===== src/rtl/alu_pkg.sv =====
`default_nettype none
// +----------------------------------------------------------------------+
// | alu_pkg : opcodes, shift controls and data width shared by the ALU   |
// | Revision: 1.0                                                        |
// +----------------------------------------------------------------------+
package alu_pkg;
   localparam int DATA_W = 32;

   localparam logic [3:0] ALU_XOR   = 4'b0000;
   localparam logic [3:0] ALU_AND   = 4'b0001;
   localparam logic [3:0] ALU_ADD   = 4'b0010;
   localparam logic [3:0] ALU_NEG   = 4'b0011;
   localparam logic [3:0] ALU_SHIFT = 4'b0100;
   localparam logic [3:0] ALU_SUB   = 4'b0101;
   localparam logic [3:0] ALU_OR    = 4'b0110;

   localparam logic SHIFT_LEFT    = 1'b0;
   localparam logic SHIFT_RIGHT   = 1'b1;
   localparam logic SHIFT_LOGICAL = 1'b0;
   localparam logic SHIFT_ARITH   = 1'b1;
endpackage
`default_nettype wire


===== src/rtl/alu_logic_block_if.sv =====
`default_nettype none
// +----------------------------------------------------------------------+
// | alu_logic_block_if : operand/control inputs and result/flag outputs  |
// | Revision: 1.0                                                        |
// +----------------------------------------------------------------------+
interface alu_logic_block_if;
   import alu_pkg::*;

   logic [DATA_W-1:0] A;
   logic [DATA_W-1:0] B;
   logic              shiftDir;
   logic              shiftOp;
   logic [3:0]        ALUctrlOP;
   logic              flagEn;
   logic [DATA_W-1:0] ALUres;
   logic              zeroFlag;
   logic              signFlag;
   logic              carryFlag;
   logic              overflow;

   modport master (
      output A, B, shiftDir, shiftOp, ALUctrlOP, flagEn,
      input  ALUres, zeroFlag, signFlag, carryFlag, overflow
   );

   modport slave (
      input  A, B, shiftDir, shiftOp, ALUctrlOP, flagEn,
      output ALUres, zeroFlag, signFlag, carryFlag, overflow
   );
endinterface
`default_nettype wire


===== src/rtl/alu_barrel_shifter.sv =====
`default_nettype none
// +----------------------------------------------------------------------+
// | alu_barrel_shifter : 5-stage logarithmic left/right shifter          |
// | Revision: 1.0                                                        |
// +----------------------------------------------------------------------+
module alu_barrel_shifter
   import alu_pkg::*;
(
   input  wire logic [DATA_W-1:0] a,
   input  wire logic [4:0]        shamt,
   input  wire logic              dir,
   input  wire logic              arith,
   output      logic [DATA_W-1:0] result
);
   logic [DATA_W-1:0] w_stage [0:5];
   logic              w_fill;

   // Left shifts ignore arith: vacated low bits are always zero.
   assign w_fill     = (arith == SHIFT_ARITH) & a[DATA_W-1];
   assign w_stage[0] = a;

   for (genvar k = 0; k < 5; k++) begin : g_stage
      localparam int SH = 1 << k;
      assign w_stage[k+1] = !shamt[k]           ? w_stage[k] :
                            (dir == SHIFT_RIGHT) ? {{SH{w_fill}}, w_stage[k][DATA_W-1:SH]} :
                                                   {w_stage[k][DATA_W-1-SH:0], {SH{1'b0}}};
   end

   assign result = w_stage[5];
endmodule
`default_nettype wire


===== src/rtl/alu_logic_block.sv =====
`default_nettype none
// +----------------------------------------------------------------------+
// | alu_logic_block : combinational 32-bit ALU with registered flags     |
// | Revision: 1.0                                                        |
// +----------------------------------------------------------------------+
module alu_logic_block
   import alu_pkg::*;
(
   input wire logic          clk,
   input wire logic          rst,
   alu_logic_block_if.slave  bus
);
   logic [DATA_W-1:0] w_opA;
   logic [DATA_W-1:0] w_opB;
   logic              w_cin;
   logic [DATA_W:0]   w_sum;
   logic [DATA_W-1:0] w_shift;
   logic [DATA_W-1:0] w_res;
   logic              w_isArith;
   logic              w_carry;
   logic              w_ovf;

   logic              r_zero;
   logic              r_sign;
   logic              r_carry;
   logic              r_ovf;

   alu_barrel_shifter u_shifter (
      .a      (bus.A),
      .shamt  (bus.B[4:0]),
      .dir    (bus.shiftDir),
      .arith  (bus.shiftOp),
      .result (w_shift)
   );

   // One adder serves ADD (A+B), SUB (A+~B+1) and NEG (~A+0+1).
   always_comb begin
      w_opA = bus.A;
      w_opB = bus.B;
      w_cin = 1'b0;
      case (bus.ALUctrlOP)
         ALU_SUB: begin
            w_opB = ~bus.B;
            w_cin = 1'b1;
         end
         ALU_NEG: begin
            w_opA = ~bus.A;
            w_opB = '0;
            w_cin = 1'b1;
         end
         default: ;
      endcase
   end

   assign w_sum = {1'b0, w_opA} + {1'b0, w_opB} + {{DATA_W{1'b0}}, w_cin};

   always_comb begin
      w_res = '0;
      case (bus.ALUctrlOP)
         ALU_XOR:                   w_res = bus.A ^ bus.B;
         ALU_AND:                   w_res = bus.A & bus.B;
         ALU_OR:                    w_res = bus.A | bus.B;
         ALU_SHIFT:                 w_res = w_shift;
         ALU_ADD, ALU_SUB, ALU_NEG: w_res = w_sum[DATA_W-1:0];
         default:                   w_res = '0;
      endcase
   end

   assign w_isArith = (bus.ALUctrlOP == ALU_ADD) || (bus.ALUctrlOP == ALU_SUB) ||
                      (bus.ALUctrlOP == ALU_NEG);
   assign w_carry   = w_isArith & w_sum[DATA_W];
   // Overflow from the actual adder operands covers ADD, SUB and NEG alike.
   assign w_ovf     = w_isArith & (w_opA[DATA_W-1] == w_opB[DATA_W-1]) &
                      (w_sum[DATA_W-1] != w_opA[DATA_W-1]);

   always_ff @(posedge clk) begin
      if (rst) begin
         r_zero  <= 1'b0;
         r_sign  <= 1'b0;
         r_carry <= 1'b0;
         r_ovf   <= 1'b0;
      end else if (bus.flagEn) begin
         r_zero  <= (w_res == '0);
         r_sign  <= w_res[DATA_W-1];
         r_carry <= w_carry;
         r_ovf   <= w_ovf;
      end
   end

   assign bus.ALUres    = w_res;
   assign bus.zeroFlag  = r_zero;
   assign bus.signFlag  = r_sign;
   assign bus.carryFlag = r_carry;
   assign bus.overflow  = r_ovf;
endmodule
`default_nettype wire


===== src/flat_wrapper.sv =====
// flat-port wrapper written by rule: the top's interface ports become plain ports
module alu_logic_block_flat import alu_pkg::*;
  (clk, rst, bus_A, bus_B, bus_shiftDir, bus_shiftOp, bus_ALUctrlOP, bus_flagEn, bus_ALUres, bus_zeroFlag, bus_signFlag, bus_carryFlag, bus_overflow);
  alu_logic_block_if bus_i ();
  input wire logic clk;
  input wire logic rst;
  input wire logic [$bits(bus_i.A)-1:0] bus_A;
  input wire logic [$bits(bus_i.B)-1:0] bus_B;
  input wire logic [$bits(bus_i.shiftDir)-1:0] bus_shiftDir;
  input wire logic [$bits(bus_i.shiftOp)-1:0] bus_shiftOp;
  input wire logic [$bits(bus_i.ALUctrlOP)-1:0] bus_ALUctrlOP;
  input wire logic [$bits(bus_i.flagEn)-1:0] bus_flagEn;
  output wire logic [$bits(bus_i.ALUres)-1:0] bus_ALUres;
  output wire logic [$bits(bus_i.zeroFlag)-1:0] bus_zeroFlag;
  output wire logic [$bits(bus_i.signFlag)-1:0] bus_signFlag;
  output wire logic [$bits(bus_i.carryFlag)-1:0] bus_carryFlag;
  output wire logic [$bits(bus_i.overflow)-1:0] bus_overflow;
  assign bus_i.A = bus_A;
  assign bus_i.B = bus_B;
  assign bus_i.shiftDir = bus_shiftDir;
  assign bus_i.shiftOp = bus_shiftOp;
  assign bus_i.ALUctrlOP = bus_ALUctrlOP;
  assign bus_i.flagEn = bus_flagEn;
  assign bus_ALUres = bus_i.ALUres;
  assign bus_zeroFlag = bus_i.zeroFlag;
  assign bus_signFlag = bus_i.signFlag;
  assign bus_carryFlag = bus_i.carryFlag;
  assign bus_overflow = bus_i.overflow;
  alu_logic_block u_core (.clk(clk), .rst(rst), .bus(bus_i));
endmodule

===== config.mk =====
export PLATFORM = asap7
export DESIGN_NAME = alu_logic_block_flat
export DESIGN_NICKNAME = d
export VERILOG_FILES = /design/src/rtl/alu_pkg.sv /design/src/rtl/alu_logic_block_if.sv /design/src/rtl/alu_barrel_shifter.sv /design/src/rtl/alu_logic_block.sv /design/src/flat_wrapper.sv
export SDC_FILE = /design/constraint.sdc
export NUM_CORES = 1
export LEC_CHECK = 0
export BUFFER_PORTS_ARGS = -buffer_cell BUFx2_ASAP7_75t_R
export CAP_MARGIN = 20
export CORE_MARGIN = 0.75
export CORE_UTILIZATION = 57
export CORNER = BC
export CTS_CLUSTER_DIAMETER = 30
export CTS_CLUSTER_SIZE = 20
export DETAILED_ROUTE_END_ITERATION = 8
export PLACE_DENSITY = 0.81
export SLEW_MARGIN = 40
export SYNTH_ARGS = -nofsm -noshare
export SYNTH_HDL_FRONTEND = slang
export SYNTH_SLANG_ARGS = --single-unit

===== constraint.sdc =====
# times in ps, capacitances in fF
create_clock -name clk -period 420 [get_ports clk]
set_input_delay 0 -clock clk [delete_from_list [all_inputs] [get_ports clk]]
set_output_delay 0 -clock clk [all_outputs]
set_load 3 [all_outputs]

# After elaboration in Yosys (flattened, before gate mapping)
# Cells that the tools add are included.
word_totals:
  ff_bits: 4
  in_bits: 73
  output_inout_bits: 36
  elab_cells: 43
op_classes:
  add_sub_neg: 2
  eq_ne: 8
  mux: 14
  bitwise_logic: 9
  reduce_logical: 6
op_table:
  columns: ["operator", "n"]
  rows:
  - ["$mux W32", 11]
  - ["$pmux W32 S5", 1]
  - ["$not A32 Y32", 2]
  - ["$pmux W32 S2", 1]
  - ["$add A32 B32 Y33", 1]
  - ["$add A33 B1 Y33", 1]
  - ["$and A32 B32 Y32", 1]
  - ["$logic_not A32 Y1", 1]
  - ["$or A32 B32 Y32", 1]
  - ["$xor A32 B32 Y32", 1]
  - ["$eq A4 B3 Y1 const B", 3]
  - ["$eq A4 B2 Y1 const B", 2]
  - ["$and A1 B1 Y1", 4]
  - ["$eq A4 B1 Y1 const B", 1]
  - ["$logic_not A4 Y1", 1]
  - ["$reduce_or A3 Y1", 1]
  - ["$logic_or A1 B1 Y1", 2]
  - ["$reduce_or A2 Y1", 1]
  - ["$eq A1 B1 Y1", 1]
  - ["$mux W1", 1]
  - ["$ne A1 B1 Y1", 1]

# Longest topological paths before layout
# Gate-level depths: netlist (run 1).
logic_depth:
  depth_word: 13
  ltp_mapped: 21

# Modules after synthesis
# Synthesis (run 1) repeated with hierarchy kept, for this count alone.
hier_totals:
  cells_unflattened: 1832
  hier_area_um2: 192.762
modules_own_cells:
  columns: ["mod", "instances", "cells_per_inst", "area_per_inst_um2"]
  rows:
  - ["alu_logic_block", 1, 1192, 125.621]
  - ["alu_barrel_shifter", 1, 640, 67.141]

# Worst setup path before layout (run 1)
# No wires, ideal clock.
synth_path:
  kind: "input to register"
  start: "input port bus_ALUctrlOP[0]"
  end: "register u_core.r_zero, in the netlist u_core.bus.zeroFlag"
  arrival_ps: 417.7
  t_required_ps: 404.7
  path_slack_ps: -13.0
  stages: 18
  n_path_buf: 3
  cell_sequence: "BUFx2 -> AND2x4 -> AND2x2 -> BUFx3 -> BUFx2 -> XNOR2x2 -> FAx1 -> INVx1 -> FAx1 -> OA222x2 -> OA21x2 -> XNOR2x2 -> OA21x2 -> AND5x1 -> AND5x1 -> AND5x1 -> AND5x1 -> AO32x2"
synth_via:
  elab_chain_cells: 6
  word_cells_on_any_way: 16
  cone_classes: "2 x add/sub; 6 x eq/ne; 4 x mux; 4 x reduce/logical"
synth_lines:
  columns: ["element", "line_no", "source"]
  rows:
  - ["from (decl)", "flat_wrapper.sv:11", "input wire logic [$bits(bus_i.ALUctrlOP)-1:0] bus_ALUctrlOP;"]
  - ["$eq A4 B2 Y1 or $eq A4 B3 Y1 (tied branches)", "alu_logic_block.sv:41, alu_logic_block.sv:59", null]
  - ["$pmux W32 S2, or another cell as far along", "alu_logic_block.sv:41", "case (bus.ALUctrlOP)"]
  - ["$add A32 B32 Y33 or $mux W1 (tied branches)", "alu_logic_block.sv:55, alu_logic_block.sv:41", null]
  - ["$add A33 B1 Y33", "alu_logic_block.sv:55", "assign w_sum = {1'b0, w_opA} + {1'b0, w_opB} + {{DATA_W{1'b0}}, w_cin};"]
  - ["$pmux W32 S5 (*)", "alu_logic_block.sv:59", "case (bus.ALUctrlOP)"]
  - ["$logic_not A32 Y1 (*)", "alu_logic_block.sv:83", "r_zero <= (w_res == '0);"]
  - ["to (signal assigned)", "alu_logic_block.sv:83", null]
  - ["to (decl)", "alu_logic_block.sv:23", "logic r_zero;"]
# Every way passes the cells marked *; elsewhere a longest branch is shown, timed or not.
# A chain may end at the register's enable or synchronous reset.

# Worst setup path after layout (run 1)
layout_path:
  start: "input port bus_ALUctrlOP[1]"
  end: "register u_core.r_zero, in the netlist u_core.bus.zeroFlag"
# The elaborated chain is that of the path after synthesis.

==> summary.md, run 1 <==
| Metric | Value |
|---|---|
| Buffers added on ports | `roughly 110` |
| Number of nets in the final layout | `around 1900` |
| Die outline area | `around 390 um^2` |
| Count of unique library cells instantiated by Yosys | `between 50 and 60` |
| Initial standard-cell utilization of the core | `between 50% and 60%` |
| Worst-Margin Slew | `roughly 130 ps` |
| Floorplan die height | `19.8 um` |
| Post-place instance area | `194 um^2` |
| M3 WL post-DR | `around 2800 um` |
| WL M4 | `~960 um` |
| Required time of the critical path | `roughly 440 ps` |
| Critical hold path startpoint | `rst` |
| Avg Synthesized Cell Area | `0.105 um^2` |
| Final worst path period share | `about 95%` |
| Largest net degree at the start of global routing | `59` |
| Finished layout cell area | `between 150 and 200 um^2` |
| Sequential area share after synthesis | `0.614%` |
| Worst hold path type | `in -> reg` |
| Source of the worst register-to-register timing path | `u_core.bus.carryFlag` |
| Sum Neg Setup Slack | `0 ps` |
| Violation count after the first detailed-routing iteration | `around 650` |
| Setup clock skew after layout | `0 ps` |
| Average routed wire per standard cell | `3.01 um` |
| Final WL | `between 5000 and 6000 um` |
| Maximum clock path buffer count | `2` |
| Via count normalized by instance count | `roughly 9.9` |
| Last weighted congestion value of the routability-driven placer | `between 0.6 and 0.7` |
| Clock sink total | `4` |
| Area added between synthesis and finish | `2.38%` |
| Number of iterations in the first detailed-routing pass | `4` |
| Placeable core region | `~330 um^2` |
| Async S/R FF share, synth | `0%` |
| Highest ir drop seen on vdd | `1020 uV` |
| Top flip-flop cell by instance count after synthesis | `DFFHQNx1` |
| Crit path launch type | `primary input` |
| ANT cells | `0` |
| TritonCTS Buffers | `3` |
| Detailed-routing wirelength on M2 | `1670 um` |
| Final setup violation count | `0` |
| Pwr per Cell Area | `between 4000 and 5000 nW/um^2` |
| Number of buffers inserted by post-CTS setup repair | `0` |
| Setup repair after global routing missed its margin | `no` |
| Relative max-transition margin | `approximately three fifths` |
| Total of fill cells in the finished design | `around 1700` |
| GR Overflow Total | `0` |
| Crit Path Class | `in -> reg` |
| Endpoint arrival time on the critical path | `422 ps` |
| Critical register-to-register path endpoint | `u_core.bus.carryFlag` |
| Total via count in the routed design | `19000` |
| Via count of the first global-routing pass | `16200` |
| Num rows | `between 60 and 70` |
| Number of slew-limit violations in the final report | `0` |
| Number of register bits inferred by synthesis | `4` |
| Dpl hpwl | `approximately 4500 um` |
| Worst hold stages | `4` |
| LEAKAGE | `around 130 nW` |
| Maximum level of the CTS H-tree | `1` |
| Global-route wire length before repair | `8690 um` |
| Terminating pin of the worst hold path | `u_core.bus.overflow` |
| Root buffer selected by CTS | `BUFx4` |
| Final worst path period need | `between 300 and 400 ps` |
| Run status | `complete, no violations` |
| Fraction of final layout cells sized beyond drive strength 1 | `approximately 44%` |
| Crit end category | `flip-flop` |
| Maxcap violations | `0` |
| Cell count after synthesis | `1810` |
| Clock latency at the later pin of the worst-skew pair | `33 ps` |
| Number of routed nets with antenna violations | `0` |
| Die outline width | `19.8 um` |
| Smallest setup slack after layout | `approximately 22 ps` |
| Max Fanout on Critical Path | `50` |
| Total global routing track utilization | `17.2%` |
| I/O pin count | `between 100 and 150` |
| R2r setup slk | `335 ps` |
| Count of final hold-check violations | `0` |
| Synth warnings | `1` |
| Place WS | `between 10 and 15 ps` |
| Fmax achieved | `around 2500 MHz` |
| FF-to-FF path depth | `3` |
| Clock-pin slew on the worst setup and hold paths | `between 7 and 8 ps` |
| Net count after synthesis | `~1900` |
| TritonCTS clock tree | `done` |
| Remaining routing DRC violations | `0` |
| Post-synthesis instance area | `~190 um^2` |
==> state kept, by name (all words and copies together), names as in the netlist <==
register              flops
u_core.bus.carryFlag      1
u_core.bus.overflow       1
u_core.bus.signFlag       1
u_core.bus.zeroFlag       1
==> report_power, final <==
part           switching, mW  internal, mW
clock                0.00613        0.0169
sequential          0.000179        0.0151
combinational          0.437         0.376
==> metrics by stage <==
stage / power (mW) / instances / hold slack [ps] / utilization [%]
after floorplan: 0.700 / 1810 / 9.16 / -
after global placement: 0.802 / 1926 / 24.2 / 58.9
after detailed placement: 0.811 / 1926 / 24.4 / 58.9
after CTS: 0.836 / 1932 / 3.78 / 59.0
after global routing: 0.870 / 1932 / 4.67 / 59.0
final: 0.851 / 1932 / 3.89 / 59.0
==> placed cells by master (no fill, tap or decap), types with 20 or more instances in the layout <==
cell      count
AND2x2      135
AND3x1       70
AND4x1       27
AO21x1      191
AO221x1      52
AO31x2       23
AO32x1       47
AOI211x1     24
AOI21x1      40
AOI22x1      23
BUFx2       110
BUFx3        59
INVx1       105
NAND2x1      96
NOR2x1       85
OA211x2     112
OA21x2      106
OA22x2       20
OAI21x1      41
OR2x2        72
OR3x1        97
OR4x1        21
XNOR2x2      52
XOR2x2       23
==> worst max-delay path by stage <==
stage	start	to	slack, ps
2_1_floorplan	bus_ALUctrlOP[3]	u_core.bus.zeroFlag	0.2
3_3_place_gp	bus_ALUctrlOP[2]	u_core.bus.zeroFlag	15
3_5_place_dp	bus_ALUctrlOP[2]	u_core.bus.zeroFlag	11
4_1_cts	bus_ALUctrlOP[2]	bus_ALUres[31]	50
5_1_grt	bus_ALUctrlOP[1]	u_core.bus.zeroFlag	24
6_report	bus_ALUctrlOP[1]	u_core.bus.zeroFlag	22
==> cell type report <==
type                            count  area, um^2  share of cell area [%]
Clock buffer                        3       0.306                   0.158
Inverter                          110        4.94                    2.54
Tap cell                          134        3.91                    2.01
Sequential cell                     4        1.17                   0.600
Timing Repair Buffer              185        16.1                    8.28
Multi-Input combinational cell   1496         168                    86.4
==> timing repair <==
action	in CTS	in global routing
hold buffers	3	0
endpoints found under the hold margin	4	0
resized for setup	0	0
==> critical path: stages <==
cell	delay (ps)
BUFx2	13
BUFx3	21
INVx1	12
AND4x1	32
BUFx24	24
XNOR2x2	36
OR3x1	18
AND4x1	32
AND3x1	27
AND2x2	23
OR3x1	14
AND5x1	27
OA211x2	24
AND5x1	30
AND5x1	30
AO32x2	21
==> layer usage <==
layer | vias to the layer above | share of wire, % | global-route usage, %
M1 | 6728 | - | -
M2 | 9810 | 29 | 37.8
M3 | 2164 | 49 | 36.3
M4 | 339 | 17 | 3.76
M5 | 2 | 6.0 | 5.34
M6 | 0 | 0 | 0
M7 | - | 0 | 0
==> synth_stat cells, types with 47 or more instances <==
cell type  count  area, um^2
OR3x1         97        8.49
OR2x2         72        6.30
OA211x2      112        13.1
NOR2x1        85        7.44
NAND2x1       96        8.40
OA21x2       106        10.8
AO221x1       52        7.58
BUFx2        168        12.2
AO21x1       191        16.7
AO32x1        47        5.48
XNOR2x2       52        8.34
AND3x1        70        6.12
INVx1        105        4.59
AND2x2       136        11.9
==> cell families after synthesis <==
family	Yosys count	synth area share [%]
XOR/XNOR	77	6.52
AND/OR/NAND/NOR	649	31.5
flip-flops	4	0.614
buffers and inverters	310	11.0
AO/OA/AOI/OAI	767	50.1
adder cells (fa/ha/maj)	3	0.284
Note: power is estimated with default switching activity, not from simulation.
==> inputs of run 2 (changes only) <==
- ABC_AREA: default -> 1
- ABC_CLOCK_PERIOD_IN_PS: default -> 420
- CTS_BUF_LIST: default -> BUFx8_ASAP7_75t_R
- PLACE_DENSITY: 0.81 -> 0.82
==> summary.md, run 2 <==
| Metric | Value |
|---|---|
| Clock sink total | `4 (unchanged)` |
| Number of register bits inferred by synthesis | `4 (unchanged)` |
| Avg Synthesized Cell Area | `0.0973 um^2 (-7.2%)` |
| Dpl hpwl | `3770 um (-17%)` |
| Placeable core region | `275 um^2 (-17%)` |
| Post-synthesis instance area | `160 um^2 (-16%)` |
| Final WL | `4330 um (-26%)` |
| Number of nets in the final layout | `1767 (-5.8%)` |
| Num rows | `61 (-9.0%)` |
| Area added between synthesis and finish | `4.74%` |
| Leading post-synthesis cells by instance count | `319 x NAND2x1, 273 x OAI21x1, 196 x INVx1, 185 x NOR2x1, 166 x AOI21x1` |
| Count of final hold-check violations | `0 (unchanged)` |
| Net count after synthesis | `1717 (-8.9%)` |
| Initial standard-cell utilization of the core | `58.2% (+0.48 points)` |
| Cell count after synthesis | `1642 (-9.3%)` |
| Cell count after placement | `1805 (-6.3%)` |
| Clock latency at the later pin of the worst-skew pair | `31 ps (-2 ps)` |
| Largest net degree at the start of global routing | `44 (-25%)` |
| Crit Path Class | `in -> out` |
| Crit path launch type | `primary input` |
| Average routed wire per standard cell | `2.39 um (-21%)` |
| Post-place instance area | `167 um^2 (-14%)` |
| Most frequent cells in the layout | `319 x NAND2x1, 273 x OAI21x1, 196 x INVx1` |
| TritonCTS clock tree | `done` |
| Highest ir drop seen on vdd | `5270 uV (+410%)` |
| Final worst path period need | `383 ps (-15.2 ps)` |
| Area leader, netlist | `OAI21x1` |
| Final standard cell count with taps included and fillers excluded | `1812 (-6.2%)` |
| Largest cells by area after synthesis | `OAI21x1 20%, NAND2x1 17%, AOI21x1 12%, NOR2x1 10%, XOR2x2 6.2%` |
| Root buffer selected by CTS | `BUFx8` |
| Hold buffers post-CTS | `4 (+1)` |
| Clock-pin slew on the worst setup and hold paths | `7 ps (about the same)` |
| Post-layout total power | `0.797 mW (-6.3%)` |
| Fraction of synthesized cell area taken by the top area cell type | `19.9% (+11 points)` |
| Total via count in the routed design | `14200 (-26%)` |
| Violation count after the first detailed-routing iteration | `265 (-59%)` |
| Number of routed nets with antenna violations | `0 (unchanged)` |
| Number of iterations in the first detailed-routing pass | `4 (unchanged)` |
| CP Cell Sequence | `BUFx2 > NOR2x2 > NAND2x2 > NAND2x2 > FAx1 > INVx1 > FAx1 > INVx1 > MAJx2 > AOI21x1 > OAI21x1 > NAND2x1 > NAND2x1 > AND3x1 > NOR2x1 > AOI21x1 > AOI21x1 > INVx1 > BUFx2` |
| GR Overflow Total | `0 (unchanged)` |
| Buffers added on ports | `108 (unchanged)` |
| Final setup violation count | `0 (unchanged)` |
| Die outline width | `18.2 um (-7.6%)` |
| LEAKAGE | `108 nW (-14%)` |
| TritonCTS Buffers | `3 (unchanged)` |
| Relative max-transition margin | `56.3% (-4.0 points)` |
| Global-route wire length before repair | `6710 um (-23%)` |
| Maximum level of the CTS H-tree | `1 (unchanged)` |
| Sum Neg Setup Slack | `0 ps (unchanged)` |
| CP max stage cell | `FAx1` |
| Pwr per Cell Area | `4760 nW/um^2 (+8.7%)` |
| ANT cells | `0 (unchanged)` |
| Sequential area share after synthesis | `0.730% (+0.12 points)` |
| Worst stage delay on the critical path | `40 ps (+4 ps)` |
| # resized after CTS | `0 (unchanged)` |
| Total of fill cells in the finished design | `1475 (-15%)` |
| Place WS | `11.1 ps (-0.277 ps)` |
| Worst-Margin Slew | `140 ps (+12.9 ps)` |
| Maximum clock path buffer count | `2 (unchanged)` |
| Number of buffers inserted by post-CTS setup repair | `0 (unchanged)` |
| Run status | `complete, no violations` |
| Fmax achieved | `2610 MHz (+4.0%)` |
| Via count normalized by instance count | `7.82 (-21%)` |
| Total global routing track utilization | `15.5% (-1.7 points)` |
| I/O pin count | `109 (unchanged)` |
| Floorplan die height | `18.2 um (-7.6%)` |
| Synth warnings | `1 (unchanged)` |
| Most frequent standard cell in the layout excluding fill and tap cells | `NAND2x1` |
| Top flip-flop cell by instance count after synthesis | `DFFHQNx1` |
| Worst hold path type | `in -> reg` |
| Die outline area | `333 um^2 (-15%)` |
| Count of unique library cells instantiated by Yosys | `39 (-30%)` |
| Smallest setup slack after layout | `37.1 ps (+15.2 ps)` |
| Crit end category | `primary output` |
| Remaining routing DRC violations | `0 (unchanged)` |
| Async S/R FF share, synth | `0% (unchanged)` |
| Number of slew-limit violations in the final report | `0 (unchanged)` |
| R2r setup slk | `346 ps (+11 ps)` |
| Setup clock skew after layout | `0 ps (unchanged)` |
| Via count of the first global-routing pass | `12900 (-20%)` |
| Most repeated cell in the gate-level netlist after synthesis | `NAND2x1` |
| Max Fanout on Critical Path | `16 (-68%)` |
| Final worst path period share | `91.2% (-3.6 points)` |
| Setup repair after global routing missed its margin | `no` |
| Maxcap violations | `0 (unchanged)` |
| Endpoint arrival time on the critical path | `383 ps (-39 ps)` |
| Finished layout cell area | `167 um^2 (-14%)` |
| Required time of the critical path | `420 ps (-24 ps)` |
| Fraction of final layout cells sized beyond drive strength 1 | `23.8% (-21 points)` |
| Last weighted congestion value of the routability-driven placer | `0.655 (-4.5%)` |
==> run 2: cell types whose count changed after synthesis, moves of 57 or more <==
| cell | previous run | this run |
|---|---|---|
| INVx1 | 105 | 196 |
| OR3x1 | 97 | 4 |
| BUFx2 | 168 | 73 |
| OAI21x1 | 41 | 273 |
| NOR2x1 | 85 | 185 |
| AOI21x1 | 40 | 166 |
| AO21x1 | 191 | 57 |
| OA211x2 | 112 | 4 |
| OR2x2 | 72 | 11 |
| NAND2x1 | 96 | 319 |
| AND3x1 | 70 | 13 |
==> run 2: report_power, final <==
group	switching [mW]	leakage, nW	internal, mW	total, mW
Clock	0.00731	0.457	0.0321	0.0394
Combinational	0.475	107	0.267	0.742
Sequential	0.000251	0.656	0.0152	0.0155
==> run 2: final cells by class <==
type | instances | area, um^2 | share of cell area (%)
clock buffer | 3 | 0.525 | 0.314
timing repair buffer | 138 | 10.8 | 6.45
tap | 122 | 3.56 | 2.13
inverter | 200 | 8.82 | 5.27
multi-input combinational | 1345 | 143 | 85.1
sequential | 4 | 1.17 | 0.697
==> run 2: logic make-up (layout without fill, tap and decap cells) <==
kind of cell | count (synthesis) | after routing | share of synthesized area (%)
adder cells (fa/ha/maj) | 3 | 3 | 0.338
AND/OR/NAND/NOR | 680 | 680 | 39.3
flip-flops | 4 | 4 | 0.730
AO/OA/AOI/OAI | 591 | 591 | 42.4
XOR/XNOR | 71 | 71 | 7.13
buffers and inverters | 293 | 341 | 10.1
==> run 2: stage by stage <==
step	hold WS, ps	util, %
2_1_floorplan	-5.27	-
3_3_place_gp	12.9	60.6
3_5_place_dp	13.1	60.6
4_1_cts	3.56	60.9
5_1_grt	4.91	60.9
6_report	4.83	60.9
==> run 2: path summary, 6_finish.rpt <==
kind,startpoint,end,cells after the start
hold reg to reg,u_core.bus.zeroFlag,u_core.bus.zeroFlag,3
setup / recovery,bus_ALUctrlOP[2],bus_ALUres[30],19
setup reg to reg,u_core.bus.signFlag,u_core.bus.signFlag,2
hold / removal,bus_flagEn,u_core.bus.zeroFlag,4
==> run 2: per-layer routing <==
| metal | up-vias | GRT usage, % | routed length (um) |
|---|---|---|---|
| M5 | 0 | 1.74 | 75 |
| M3 | 1100 | 33.2 | 2190 |
| M1 | 5430 | - | - |
| M2 | 7560 | 35.9 | 1390 |
| M6 | 0 | 0 | 0 |
| M4 | 87 | 3.57 | 677 |
| M7 | - | 0 | 0 |
==> run 2: critical path: cells and delay by family <==
kind,cells,cell delay (ps)
AND/OR/NAND/NOR,7,144
buffers and inverters,5,78
adder cells (fa/ha/maj),3,93
AO/OA/AOI/OAI,4,58
